==> src/rtl/credit_display_driver.sv <==
// Seven-segment driver for the slot machine board: reel glyphs, bet digit and a
// credit balance that counts up one per tick and is converted to BCD serially.
module credit_display_driver #(
  parameter int TICK_CYCLES = 2_500_000
) (
  input  logic       clk,
  input  logic       rst_n,
  input  logic [9:0] credits,
  input  logic [3:0] bet,
  input  logic [2:0] symbol_left,
  input  logic [2:0] symbol_right,
  output logic [6:0] hex5,
  output logic [6:0] hex4,
  output logic [6:0] hex3,
  output logic [6:0] hex2,
  output logic [6:0] hex1,
  output logic [6:0] hex0,
  output logic       counting
);

  localparam int TW = (TICK_CYCLES > 1) ? $clog2(TICK_CYCLES) : 1;
  localparam logic [TW-1:0] TICK_LAST = TW'(TICK_CYCLES - 1);
  localparam logic [6:0] BLANK = 7'h7F;

  function automatic logic [6:0] digit_seg(input logic [3:0] d);
    case (d)
      4'd0:    digit_seg = 7'h40;
      4'd1:    digit_seg = 7'h79;
      4'd2:    digit_seg = 7'h24;
      4'd3:    digit_seg = 7'h30;
      4'd4:    digit_seg = 7'h19;
      4'd5:    digit_seg = 7'h12;
      4'd6:    digit_seg = 7'h02;
      4'd7:    digit_seg = 7'h78;
      4'd8:    digit_seg = 7'h00;
      4'd9:    digit_seg = 7'h10;
      default: digit_seg = BLANK;
    endcase
  endfunction

  function automatic logic [6:0] glyph(input logic [2:0] s);
    case (s)
      3'd0:    glyph = 7'h78;
      3'd1:    glyph = 7'h46;
      3'd2:    glyph = 7'h36;
      3'd3:    glyph = 7'h2C;
      default: glyph = BLANK;
    endcase
  endfunction

  logic [9:0]    tgt;
  logic [9:0]    disp_val;
  logic [TW-1:0] tick;
  logic          first_load;

  assign tgt = (credits > 10'd999) ? 10'd999 : credits;

  // Decreases snap, increases creep up one step per tick wrap.
  always_ff @(posedge clk or negedge rst_n) begin
    if (!rst_n) begin
      disp_val   <= '0;
      tick       <= '0;
      counting   <= 1'b0;
      first_load <= 1'b1;
    end else if (first_load) begin
      disp_val   <= tgt;
      tick       <= '0;
      counting   <= 1'b0;
      first_load <= 1'b0;
    end else begin
      counting <= (disp_val < tgt);
      if (tgt < disp_val) begin
        disp_val <= tgt;
        tick     <= '0;
      end else if (tgt > disp_val) begin
        if (tick == TICK_LAST) begin
          tick     <= '0;
          disp_val <= disp_val + 10'd1;
        end else begin
          tick <= tick + TW'(1);
        end
      end else begin
        tick <= '0;
      end
    end
  end

  typedef enum logic [1:0] {IDLE, SHIFT, LOAD} state_t;

  state_t      state;
  logic [9:0]  conv_src;
  logic [9:0]  conv_sh;
  logic [11:0] bcd;
  logic [11:0] bcd_adj;
  logic [3:0]  iter;

  for (genvar gi = 0; gi < 3; gi++) begin : g_dabble
    assign bcd_adj[gi*4 +: 4] = (bcd[gi*4 +: 4] >= 4'd5) ? bcd[gi*4 +: 4] + 4'd3
                                                          : bcd[gi*4 +: 4];
  end

  always_ff @(posedge clk or negedge rst_n) begin
    if (!rst_n) begin
      state    <= IDLE;
      conv_src <= '0;
      conv_sh  <= '0;
      bcd      <= '0;
      iter     <= '0;
      hex2     <= BLANK;
      hex1     <= BLANK;
      hex0     <= 7'h40;
    end else begin
      case (state)
        IDLE: begin
          if (disp_val != conv_src) begin
            conv_src <= disp_val;
            conv_sh  <= disp_val;
            bcd      <= '0;
            iter     <= 4'd9;
            state    <= SHIFT;
          end
        end
        SHIFT: begin
          bcd     <= {bcd_adj[10:0], conv_sh[9]};
          conv_sh <= {conv_sh[8:0], 1'b0};
          if (iter == 4'd0) state <= LOAD;
          else              iter  <= iter - 4'd1;
        end
        LOAD: begin
          hex2  <= (bcd[11:8] == 4'd0) ? BLANK : digit_seg(bcd[11:8]);
          hex1  <= (bcd[11:4] == 8'd0) ? BLANK : digit_seg(bcd[7:4]);
          hex0  <= digit_seg(bcd[3:0]);
          state <= IDLE;
        end
        default: state <= IDLE;
      endcase
    end
  end

  always_ff @(posedge clk or negedge rst_n) begin
    if (!rst_n) begin
      hex5 <= BLANK;
      hex4 <= BLANK;
      hex3 <= BLANK;
    end else begin
      hex5 <= glyph(symbol_left);
      hex4 <= glyph(symbol_right);
      hex3 <= (bet >= 4'd1 && bet <= 4'd9) ? digit_seg(bet) : BLANK;
    end
  end

endmodule

==> config.mk <==
export PLATFORM = ihp-sg13g2
export DESIGN_NAME = credit_display_driver
export DESIGN_NICKNAME = d
export VERILOG_FILES = /design/src/rtl/credit_display_driver.sv
export SDC_FILE = /design/constraint.sdc
export NUM_CORES = 1
export LEC_CHECK = 0
export ABC_CLOCK_PERIOD_IN_PS = 3800
export BUFFER_PORTS_ARGS = -buffer_cell sg13g2_buf_2
export CAP_MARGIN = 25
export CELL_PAD_IN_SITES_DETAIL_PLACEMENT = 1
export CELL_PAD_IN_SITES_GLOBAL_PLACEMENT = 2
export CORE_MARGIN = 20
export CORE_UTILIZATION = 35
export CTS_CLUSTER_DIAMETER = 30
export DETAILED_ROUTE_END_ITERATION = 10
export HOLD_SLACK_MARGIN = 0.05
export PLACE_DENSITY = 0.74
export REMOVE_ABC_BUFFERS = 1
export SLEW_MARGIN = 15
export SYNTH_ARGS = -nofsm -noshare
export SYNTH_HDL_FRONTEND = slang
export SYNTH_SLANG_ARGS = --single-unit
==> constraint.sdc <==
create_clock -name clk -period 3.8 [get_ports clk]
set_input_delay 0.19 -clock clk [delete_from_list [all_inputs] [get_ports clk]]
set_output_delay 0.19 -clock clk [all_outputs]
set_load 0.005 [all_outputs]
==> qor.tcl, run 1 <==
set qor(status) {finished, violations left}
set qor(failed_checks) {max-fanout violations}
set qor(cts-buffers-inserted) 49
set qor(critical_path.max_fanout) 8
set qor(gp_routability_congestion) 0.509
set qor(timing.final.max_slew_violations) 0
set qor(yosysWarningCount) 1
set qor(library_cell_appearing_most_often_on_the_critical_path) {buf_1}
set qor(detail_route.iter0.violations) 183
set qor(report.final.setup_viol) 0
set qor(total_power_mw) 4.89
set qor(path_class) {in -> reg}
set qor(tritoncts) {built}
set qor(timing.slew.headroom) 0.849
set qor(grt_pass1_vias) 5396
set qor(synth_largest_area_cell) {dfrbpq_1}
set qor(routed_wl_um) 21500
set qor(netlist_top_cells_count) {dfrbpq_1, inv_1, nand2_1}
set qor(die_area_sq_um) 48000
set qor(r2r_setup_slack_ns) 1.80
set qor(internal-power_mw) 3.76
set qor(cpPeakStageDelay_ns) 0.34
set qor(power.density_nw_per_um2) 360
set qor(min-delay-path-class) {in -> reg}
set qor(final_core_utilization) 0.437
set qor(cap_viol_max_count) 0
set qor(cp.arrival_ns) 2.33
set qor(clock_latency_ns) 0.37
set qor(post-cts-setup-buffer-count) 0
set qor(place.detailed.instances) 747
set qor(detailedPlacementHpwl_um) 16100
set qor(detailroute.via_count) 4962
set qor(cts.sinks) 114
set qor(timing.final.crit_share) 0.551
set qor(drt_drc_violations_left) 0
set qor(worstMarginPinSlew_ns) 0.379
set qor(worstSetupEndpointType) {register}
set qor(antennaDiodeCount) 0
set qor(cts_htree_levels) 5
set qor(worst_setup_path_start_kind) {primary input}
set qor(synth_top_area_share) 0.497
set qor(floorplan.io_pins) 65
set qor(synthMostInstantiatedCell) {dfrbpq_1}
set qor(power.share.combinational) 0.196
set qor(clockPowerShare) 0.356
set qor(cts.path.max_buffers) 3
set qor(die-height_um) 219
set qor(placement_rows) 46
set qor(power.switching_fraction) 0.231
set qor(cts-root-buf) {buf_8}
set qor(wire_per_inst_um) 26.0
set qor(setup_slack_ns) 1.71
set qor(seqPwrFrac) 0.448
set qor(drt-metal2-wl_um) 12100
set qor(syn-mean-instance-area_sq_um) 16.5
set qor(worstReg2RegStart) {disp_val[7]}
set qor(layout.cell_area.non_filler_sq_um) 13600
set qor(r2r_cells) 9
set qor(fmax_mhz) 478
set qor(area.growth.synth_to_final_pct) 20.9
set qor(detailedPlace.worstSlack_ns) 1.68
set qor(n_tap_cell) 0
set qor(portBuffers) 64
set qor(ys_seq_elements) 114
set qor(critPathRequiredTime_ns) 4.04
set qor(yosys-top-cells-area) {dfrbpq_1, mux2_1, o21ai_1, xnor2_1, nand2_1}
set qor(whs_ns) 0.0975
set qor(timing_hold_violations_final) 0
set qor(net-switching-power_mw) 1.13
set qor(grt_antenna_before_repair) 0
set qor(hold_crit_endpoint) {hex3[1]}
set qor(yosys_most_used_dff) {dfrbpq_1}
set qor(route.detailed.vias_per_inst) 5.99
set qor(path_clk_slew_ns) 0.02
set qor(detail-route-antenna-nets) 0
set qor(dr_wl_metal3_um) 9230
set qor(detailed_place.area_sq_um) 11700
set qor(holdPathStages) 3
set qor(critPathSlowestCell) {dlygate4sd3_1}
set qor(period_needed_ns) 2.09
set qor(hp-start) {bet[2]}
set qor(yosysSeqAreaShare) 0.497
set qor(power.ir.vdd_worst_mv) 3.47
set qor(stdcell_count) 828
set qor(dieWidth_um) 219
set qor(fp.coreArea_sq_um) 31000
set qor(initial_utilization) 0.362
set qor(detailroute.wirelength.metal4_um) 209
set qor(totalNegativeSetupSlack_ns) 0
set qor(grt_use_total) 0.0610
set qor(synth.cell_area_sq_um) 11200
set qor(drive_above_1_share) 0.157
set qor(leakagePower_nw) 1110
set qor(grt_overflow) 0
set qor(number_of_max_fanout_violations_in_the_final_report) 1
set qor(crit_path_cell_trace) {dlygate4sd3_1 -> buf_2 -> nand4_1 -> nor2_2 -> buf_1 -> nand2b_1 -> a221oi_1 -> a221oi_1 -> or2_1 -> buf_1 -> buf_1 -> nor2_1}
set qor(post_synth_inst_count) 682
set qor(worst_setup_skew_after_layout_ns) 0.00961
set qor(pin_count_of_the_biggest_net_entering_global_routing) 17
set qor(post_synth_num_cell_types) 33
set qor(nNetsFinal) 838
set qor(global_route_wire_length_before_repair_um) 34700
set qor(timing.rr.end) {tick[6]}
set qor(drt_pass1_iterations) 4
set qor(grt_setup_unrepaired) {false}
## repair_timing
item,in CTS,in global routing
hold buffers,18,0
setup endpoints to repair,0,0
hold endpoints to repair,25,0
resized for setup,0,0
## flip-flops by register name, indices dropped and copies added, names as in the netlist
| name | count |
|---|---|
| iter | 4 |
| hex0 | 7 |
| hex4 | 7 |
| bcd | 12 |
| hex5 | 7 |
| counting | 1 |
| state | 2 |
| conv_src | 10 |
| hex3 | 7 |
| hex1 | 7 |
| conv_sh | 10 |
| hex2 | 7 |
| disp_val | 10 |
| tick | 22 |
| first_load | 1 |
## cells by family after synthesis
family	Yosys count	synth area share
multiplexers	33	0.0533
other	1	0.000646
XOR/XNOR	56	0.0724
flip-flops	114	0.497
buffers and inverters	116	0.0756
AND/OR/NAND/NOR	242	0.194
AO/OA/AOI/OAI	120	0.107
## power by group through the flow
stage	Clock (mW)	Combinational (mW)	Sequential [mW]
floorplan	0	0.613	2.20
global placement	0	0.927	2.19
detailed placement	0	0.954	2.20
CTS	1.77	0.974	2.19
global route	1.84	1.07	2.22
finish	1.74	0.957	2.19
## critical path: cells and delay by family
family	cells	cell delay (ns)
and+or+nand+nor	5	0.70
buffers and inverters	5	0.93
AOI/OAI and AO/OA	2	0.51
## area by class of cell
cell class,instances,area (sq um)
clock buffers,49,1500
tie cells,1,7.26
flip-flops and latches,114,5580
inverters,60,327
repair buffers,139,1290
fillers,2109,17500
clock inverters,14,76.2
multi-input cells,451,4790
## per-layer routing
layer / GRT usage / share of wire / up-vias
Metal5: 0 / 0 / -
Metal4: 0 / 0.0097 / 0
Metal3: 0.0954 / 0.43 / 30
Metal2: 0.155 / 0.56 / 2293
Metal1: - / - / 2639
## placed cells by master, fill, tap and decap left out, types with 5 or more instances in the layout
| cell | n |
|---|---|
| a21o_1 | 7 |
| a21oi_1 | 35 |
| a221oi_1 | 12 |
| a22oi_1 | 11 |
| and2_1 | 17 |
| buf_1 | 57 |
| buf_16 | 16 |
| buf_2 | 64 |
| buf_8 | 33 |
| dfrbpq_1 | 114 |
| dlygate4sd3_1 | 18 |
| inv_1 | 74 |
| mux2_1 | 33 |
| nand2_1 | 58 |
| nand2b_1 | 19 |
| nand3_1 | 18 |
| nand3b_1 | 8 |
| nand4_1 | 10 |
| nor2_1 | 48 |
| nor2_2 | 10 |
| nor2b_1 | 6 |
| nor3_1 | 21 |
| nor3_2 | 6 |
| nor4_1 | 6 |
| o21ai_1 | 55 |
| or2_1 | 5 |
| xnor2_1 | 30 |
| xor2_1 | 26 |
## worst max-delay path by stage
stage,startpoint,to,cells past startpoint
after floorplan,credits[7],tick[21],7
after global placement,credits[7],tick[6],11
after detailed placement,credits[7],tick[6],11
after CTS,credits[7],tick[6],12
after global routing,credits[7],tick[6],12
final,credits[7],tick[6],12
Note: power is estimated with default switching activity, not from simulation.
==> run 2: changes to the inputs <==
--- a/config.mk
+++ b/config.mk
@@ -5,7 +5,8 @@
 export SDC_FILE = /design/constraint.sdc
 export NUM_CORES = 1
 export LEC_CHECK = 0
-export ABC_CLOCK_PERIOD_IN_PS = 3800
+export ABC_AREA = 1
+export ABC_CLOCK_PERIOD_IN_PS = 2100
 export BUFFER_PORTS_ARGS = -buffer_cell sg13g2_buf_2
 export CAP_MARGIN = 25
 export CELL_PAD_IN_SITES_DETAIL_PLACEMENT = 1
@@ -15,7 +16,7 @@
 export CTS_CLUSTER_DIAMETER = 30
 export DETAILED_ROUTE_END_ITERATION = 10
 export HOLD_SLACK_MARGIN = 0.05
-export PLACE_DENSITY = 0.74
+export PLACE_DENSITY = 0.77
 export REMOVE_ABC_BUFFERS = 1
 export SLEW_MARGIN = 15
 export SYNTH_ARGS = -nofsm -noshare
==> constraint.sdc (replaced) <==
create_clock -name clk -period 2.1 [get_ports clk]
set_input_delay 0.105 -clock clk [delete_from_list [all_inputs] [get_ports clk]]
set_output_delay 0.105 -clock clk [all_outputs]
set_load 0.005 [all_outputs]
==> qor.tcl, run 2 <==
set qor(status) {finished, violations left}
set qor(failed_checks) {max-fanout violations}
set qor(number_of_max_fanout_violations_in_the_final_report) 1 ;# unchanged
set qor(crit_end) {disp_val[4]}
set qor(cts.path.max_buffers) 3 ;# unchanged
set qor(drt_pass1_iterations) 4 ;# unchanged
set qor(drive_above_1_share) 0.139 ;# -0.0183
set qor(post_synth_inst_count) 738 ;# +8.2%
set qor(r2r_cells) 16 ;# +7
set qor(holdPathStages) 4 ;# +1
set qor(synthMostInstantiatedCell) {nand2_1}
set qor(synth.cell_area_sq_um) 10600 ;# -5.8%
set qor(clock_latency_ns) 0.37 ;# about the same
set qor(critPathRequiredTime_ns) 2.34 ;# -1.70 ns
set qor(die_area_sq_um) 45700 ;# -4.7%
set qor(worst_setup_skew_after_layout_ns) 0.0102 ;# +0.000563 ns
set qor(cap_viol_max_count) 0 ;# unchanged
set qor(yosys_most_used_dff) {dfrbpq_1}
set qor(floorplan.io_pins) 65 ;# unchanged
set qor(cts.sinks) 114 ;# unchanged
set qor(grt_pass1_vias) 5489 ;# +1.7%
set qor(timing.rr.end) {disp_val[4]}
set qor(route.detailed.vias_per_inst) 5.63 ;# -6.1%
set qor(register_with_the_highest_flop_count) {tick}
set qor(placement_rows) 45 ;# -2.2%
set qor(drt_drc_violations_left) 0 ;# unchanged
set qor(timing.slew.headroom) 0.887 ;# +0.0382
set qor(initial_utilization) 0.359 ;# -0.00273
set qor(cts-root-buf) {buf_8}
set qor(grt_antenna_before_repair) 0 ;# unchanged
set qor(synth_largest_area_cell) {dfrbpq_1}
set qor(syn-mean-instance-area_sq_um) 14.3 ;# -13%
set qor(path_class) {reg -> reg}
set qor(leakagePower_nw) 1020 ;# -8.1%
set qor(detail_route.iter0.violations) 181 ;# -1.1%
set qor(path_clk_slew_ns) 0.02 ;# about the same
set qor(most-common-layout-cells) {nand2_1, inv_1, dfrbpq_1}
set qor(cp-startpoint) {disp_val[9]}
set qor(critical_path.max_fanout) 7 ;# -1
set qor(worst_setup_path_start_kind) {register}
set qor(area.growth.synth_to_final_pct) 24.3
set qor(min-delay-path-class) {in -> reg}
set qor(top_registers) {tick: 22 flops, bcd: 12 flops}
set qor(cts-buffers-inserted) 49 ;# unchanged
set qor(period_needed_ns) 1.87
set qor(cp.arrival_ns) 2.11 ;# -0.22 ns
set qor(routed_wl_um) 21800 ;# +0.99%
set qor(number_of_flip_flops_under_the_largest_register_name) 22 ;# unchanged
set qor(mostFrequentLayoutCell) {nand2_1}
set qor(die-height_um) 214 ;# -2.4%
set qor(worstMarginPinSlew_ns) 0.284 ;# -0.0959 ns
set qor(tritoncts) {built}
set qor(antennaDiodeCount) 0 ;# unchanged
set qor(n_tap_cell) 0 ;# unchanged
set qor(nNetsFinal) 911 ;# +8.7%
set qor(grt_use_total) 0.0657 ;# +0.00469
set qor(post_synth_num_cell_types) 30 ;# -9.1%
set qor(r2r_setup_slack_ns) 0.23 ;# -1.57 ns
set qor(yosysSeqAreaShare) 0.528 ;# +0.0305
set qor(gp_routability_congestion) 0.495 ;# -2.7%
set qor(grt_overflow) 0 ;# unchanged
set qor(timing.final.max_slew_violations) 0 ;# unchanged
set qor(place.detailed.instances) 819 ;# +9.6%
set qor(ys_seq_elements) 114 ;# unchanged
set qor(wire_per_inst_um) 24.1 ;# -7.2%
set qor(stdcell_count) 901 ;# +8.8%
set qor(worstReg2RegStart) {disp_val[9]}
set qor(fmax_mhz) 535
set qor(yosys-top-cells-area) {dfrbpq_1, nand2_1, nor2_1, inv_1, o21ai_1}
set qor(detailedPlacementHpwl_um) 16400 ;# +1.9%
set qor(power.ir.vdd_worst_mv) 9.75 ;# +180%
set qor(fp.coreArea_sq_um) 29500 ;# -5.1%
set qor(final_core_utilization) 0.446 ;# +0.00906
set qor(pin_count_of_the_biggest_net_entering_global_routing) 17 ;# unchanged
set qor(global_route_wire_length_before_repair_um) 35300 ;# +2.0%
set qor(detailroute.via_count) 5071 ;# +2.2%
set qor(portBuffers) 64 ;# unchanged
set qor(report.final.setup_viol) 0 ;# unchanged
set qor(detail-route-antenna-nets) 0 ;# unchanged
set qor(timing_hold_violations_final) 0 ;# unchanged
set qor(worstSetupEndpointType) {register}
set qor(timing.final.crit_share) 0.891
set qor(dieWidth_um) 214 ;# -2.4%
set qor(cts_htree_levels) 5 ;# unchanged
set qor(synth_top_area_share) 0.528 ;# +0.0305
set qor(power.density_nw_per_um2) 637 ;# +77%
set qor(yosysWarningCount) 1 ;# unchanged
set qor(netlist_top_cells_count) {nand2_1, inv_1, dfrbpq_1}
-- run 2: cell types whose count changed after synthesis, moves of 21 or more --
cell     previous run  this run
inv_1              60       122
nor2_1             48        92
xor2_1             26         5
nand2_1            58       152
mux2_1             33         0
-- run 2: metrics by stage --
stage	TNS, ns	power, mW	instance area (sq um)	hold WS (ns)	worst slack [ns]
after CTS	0	8.45	13100	0.0523	0.202
after global routing	-0.0111	8.80	13200	0.0583	-0.00991
after global placement	0	5.19	11300	0.246	0.271
after detailed placement	0	5.24	11300	0.253	0.214
final	0	8.38	13200	0.0639	0.230
after floorplan	0	4.68	10300	0.161	0.266
-- run 2: final cells by class --
type	instances	area [sq um]
fillers	2078	16300
clock inverters	14	76.2
repair buffers	132	1240
flip-flops and latches	114	5580
tie cells	1	7.26
inverters	122	664
clock buffers	49	1500
multi-input cells	469	4080
-- run 2: logic make-up (layout without fill, tap and decap cells) --
kind of cell,count (synthesis),after routing,share of synthesized area
simple gates,332,332,0.250
buf+inv,154,317,0.0876
compound gates,114,114,0.102
flops,114,114,0.528
xor+xnor,23,23,0.0316
other cells,1,1,0.000686
-- run 2: worst min path at each step --
stage | start | slack [ns] | end
finish | credits[2] | 0.06 | disp_val[2]
detailed placement | symbol_left[2] | 0.25 | hex5[4]
global route | credits[0] | 0.06 | disp_val[0]
floorplan | symbol_right[2] | 0.16 | hex4[3]
CTS | credits[0] | 0.05 | disp_val[0]
global placement | symbol_left[2] | 0.25 | hex5[3]
-- run 2: per-layer routing --
metal,wire length (um),global-route usage,vias up
Metal3,9120,0.0986,27
Metal5,0,0,-
Metal1,-,-,2732
Metal4,163,0,0
Metal2,12500,0.172,2312
-- run 2: power breakdown --
group	switching [mW]	total [mW]	internal, mW
registers	0.211	3.83	3.62
logic	0.866	1.39	0.527
clock network	0.884	3.16	2.27
total	1.96	8.38	6.42
-- run 2: timing repair --
item | 4_1_cts | 5_1_grt
gates resized for setup | 0 | 3
endpoints found under the hold margin | 24 | 0
setup buffers | 0 | 1
setup endpoints to repair | 0 | 10
hold buffers | 18 | 0
-- run 2: critical path, stage by stage, from the launching register on --
cell and delay [ns]:
dfrbpq_1 0.25, inv_1 0.12, nand2_1 0.06, nand4_1 0.22
nor3_2 0.12, nand2_1 0.07, nor2_1 0.12, nand3_1 0.12
nand2_1 0.06, nor2b_1 0.04, nand2_1 0.03, nand2_1 0.10
buf_1 0.14, buf_1 0.15, nand2_1 0.06, nand2_1 0.06
nand2_1 0.04
==> run 3: changes to the inputs <==
--- a/config.mk
+++ b/config.mk
@@ -16,7 +16,7 @@
 export CTS_CLUSTER_DIAMETER = 30
 export DETAILED_ROUTE_END_ITERATION = 10
 export HOLD_SLACK_MARGIN = 0.05
-export PLACE_DENSITY = 0.77
+export PLACE_DENSITY = 0.75
 export REMOVE_ABC_BUFFERS = 1
 export SLEW_MARGIN = 15
 export SYNTH_ARGS = -nofsm -noshare
==> qor.tcl, run 3 (synthesis results as in run 2) <==
set qor(timing_hold_violations_final) 0 ;# unchanged
set qor(r2r_setup_slack_ns) 0.19 ;# -0.04 ns
set qor(fmax_mhz) 524 ;# -1.9%
set qor(fp.coreArea_sq_um) 29500 ;# unchanged
set qor(global_route_wire_length_before_repair_um) 35600 ;# +0.86%
set qor(pin_count_of_the_biggest_net_entering_global_routing) 17 ;# unchanged
set qor(dieWidth_um) 214 ;# unchanged
set qor(detailedPlacementHpwl_um) 16500 ;# +0.73%
set qor(sequential_cell_area_sq_um) 5580 ;# unchanged
set qor(top_registers) {tick: 22 flops, bcd: 12 flops}
set qor(number_of_flip_flops_under_the_largest_register_name) 22 ;# unchanged
set qor(die-height_um) 214 ;# unchanged
set qor(register_with_the_highest_flop_count) {tick}
set qor(critPathTopFamily) {simple AND/OR/NAND/NOR gates}
set qor(drive_above_1_share) 0.135 ;# -0.00378
set qor(mostFrequentLayoutCell) {nand2_1}
set qor(worstReg2RegStart) {disp_val[8]}
set qor(floorplan.io_pins) 65 ;# unchanged
set qor(drt_pass1_iterations) 4 ;# unchanged
set qor(worst_setup_path_start_kind) {register}
set qor(power.ir.vdd_worst_mv) 15.9 ;# +63%
set qor(min-delay-path-class) {in -> reg}
set qor(gp_routability_congestion) 0.484 ;# -2.3%
set qor(portBuffers) 64 ;# unchanged
set qor(nNetsFinal) 914 ;# +0.33%
set qor(cts.path.max_buffers) 3 ;# unchanged
set qor(combined_area_of_the_multi_input_logic_cells_sq_um) 4070 ;# -0.18%
set qor(placement_rows) 45 ;# unchanged
set qor(hold_crit_endpoint) {disp_val[2]}
set qor(timing.rr.end) {disp_val[5]}
set qor(total_power_mw) 8.40 ;# +0.25%
set qor(grt_pass1_vias) 5579 ;# +1.6%
set qor(grt_use_total) 0.0666 ;# +0.000900
set qor(cts.sinks) 114 ;# unchanged
set qor(status) {finished, violations left}
set qor(path_clk_slew_ns) 0.02 ;# about the same
set qor(seqPwrFrac) 0.457 ;# about the same
set qor(critPathSlowestCell) {dfrbpq_1}
set qor(n_tap_cell) 0 ;# unchanged
set qor(report.final.setup_viol) 0 ;# unchanged
set qor(power.share.combinational) 0.166 ;# about the same
set qor(drt_drc_violations_left) 0 ;# unchanged
set qor(library_cell_appearing_most_often_on_the_critical_path) {nand2_1}
set qor(hp-start) {credits[2]}
set qor(timing.slew.headroom) 0.880 ;# -0.00680
set qor(net-switching-power_mw) 1.98 ;# +0.80%
set qor(grt_setup_unrepaired) {false}
set qor(cap_viol_max_count) 0 ;# unchanged
set qor(timing.final.crit_share) 0.908 ;# +0.0175
set qor(cts_htree_levels) 5 ;# unchanged
set qor(drt-metal2-wl_um) 12200 ;# -2.5%
set qor(initial_utilization) 0.359 ;# unchanged
set qor(num-fill-cells) 2064 ;# -0.67%
set qor(most-common-layout-cells) {nand2_1, inv_1, dfrbpq_1}
set qor(critical_path.max_fanout) 8 ;# +1
set qor(detail_route.iter0.violations) 195 ;# +7.7%
set qor(dr_wl_metal3_um) 9600 ;# +5.2%
set qor(tritoncts) {built}
set qor(r2r_cells) 14 ;# -2
set qor(detailroute.via_count) 5031 ;# -0.79%
set qor(totalNegativeSetupSlack_ns) 0 ;# unchanged
set qor(clock_latency_ns) 0.37 ;# about the same
set qor(worstMarginPinSlew_ns) 0.301 ;# +0.0171 ns
set qor(wire_per_inst_um) 24.2 ;# +0.16%
set qor(power.density_nw_per_um2) 636 ;# -0.18%
set qor(area.growth.synth_to_final_pct) 24.9
set qor(cts-root-buf) {buf_8}
set qor(die_area_sq_um) 45700 ;# unchanged
set qor(cts-buffers-inserted) 49 ;# unchanged
set qor(antennaDiodeCount) 0 ;# unchanged
set qor(worstSetupEndpointType) {register}
set qor(worst_setup_skew_after_layout_ns) 0.00906 ;# -0.00111 ns
set qor(crit_path_cell_trace) {inv_1 -> nand2_1 -> nand4_1 -> nor3_1 -> nand2_1 -> nor2_1 -> nand3_1 -> nor2b_1 -> nand2_1 -> nand2_1 -> nor2b_1 -> buf_1 -> nand2_1 -> nand2_1}
set qor(cp.arrival_ns) 2.15 ;# +0.04 ns
set qor(grt_overflow) 0 ;# unchanged
set qor(internal-power_mw) 6.43 ;# about the same
set qor(critical_path.n_buffers_inverters) 2 ;# -1
set qor(power.switching_fraction) 0.235 ;# +0.00129
set qor(leakagePower_nw) 1020 ;# about the same
set qor(detail-route-antenna-nets) 0 ;# unchanged
set qor(grt_antenna_before_repair) 0 ;# unchanged
set qor(routed_wl_um) 21900 ;# +0.49%
set qor(number_of_max_fanout_violations_in_the_final_report) 1 ;# unchanged
set qor(failed_checks) {max-fanout violations}
set qor(holdPathStages) 4 ;# unchanged
set qor(route.detailed.vias_per_inst) 5.57 ;# -1.1%
set qor(timing.final.max_slew_violations) 0 ;# unchanged
set qor(cpPeakStageDelay_ns) 0.24 ;# about the same
set qor(worst-path-stages) 14 ;# -2
set qor(path_class) {reg -> reg}
set qor(clockPowerShare) 0.377 ;# about the same
set qor(detailroute.wirelength.metal4_um) 102 ;# -37%
set qor(period_needed_ns) 1.91 ;# +0.0367 ns
set qor(critPathRequiredTime_ns) 2.35 ;# about the same
## run 3: power groups by stage
stage                     Sequential (mW)  Clock [mW]  Combinational, mW
after floorplan                      3.80           0              0.876
after global placement               3.85           0               1.34
after detailed placement             3.87           0               1.38
after CTS                            3.85        3.21               1.42
after global routing                 3.89        3.33               1.62
final                                3.84        3.16               1.39
## run 3: how the worst max path moves through the flow
stage	start	to
after floorplan	state[0]	bcd[3]
after global placement	disp_val[8]	disp_val[8]
after detailed placement	disp_val[8]	tick[1]
after CTS	disp_val[8]	tick[4]
after global routing	disp_val[6]	disp_val[3]
final	disp_val[8]	disp_val[5]
## run 3: area by class of cell
cell class | count | share of cell area
Timing Repair Buffer | 135 | 0.0987
Multi-Input combinational cell | 469 | 0.308
Clock buffer | 49 | 0.114
Tie cell | 1 | 0.000549
Sequential cell | 114 | 0.423
Inverter | 122 | 0.0503
Clock inverter | 14 | 0.00577
## run 3: stage by stage
step	instance area, sq um	std cells	hold slack (ns)	setup WS (ns)	utilization
2_1_floorplan	10300	706	0.161	0.266	-
3_3_place_gp	11200	818	0.250	0.320	0.382
3_5_place_dp	11200	818	0.255	0.187	0.382
4_1_cts	13200	904	0.0786	0.168	0.448
5_1_grt	13200	904	0.0873	0.0225	0.448
6_report	13200	904	0.0867	0.193	0.448
## run 3: timing repair
action                                 4_1_cts  5_1_grt
gates resized for setup                      0        2
setup buffers                                0        0
endpoints found under the hold margin       31        0
setup endpoints to repair                    0        6
hold buffers                                23        0
## run 3: tightest hold or removal path, stage by stage
cell      delay (ns)
buf_2           0.05
nand2b_1        0.09
nand2_1         0.08
nand2_1         0.05
## run 3: metal layers
metal / share of wire / vias up / global-route usage
Metal1: - / 2742 / -
Metal5: 0 / - / 0
Metal3: 0.44 / 15 / 0.105
Metal2: 0.56 / 2274 / 0.169
Metal4: 0.0047 / 0 / 0.000293
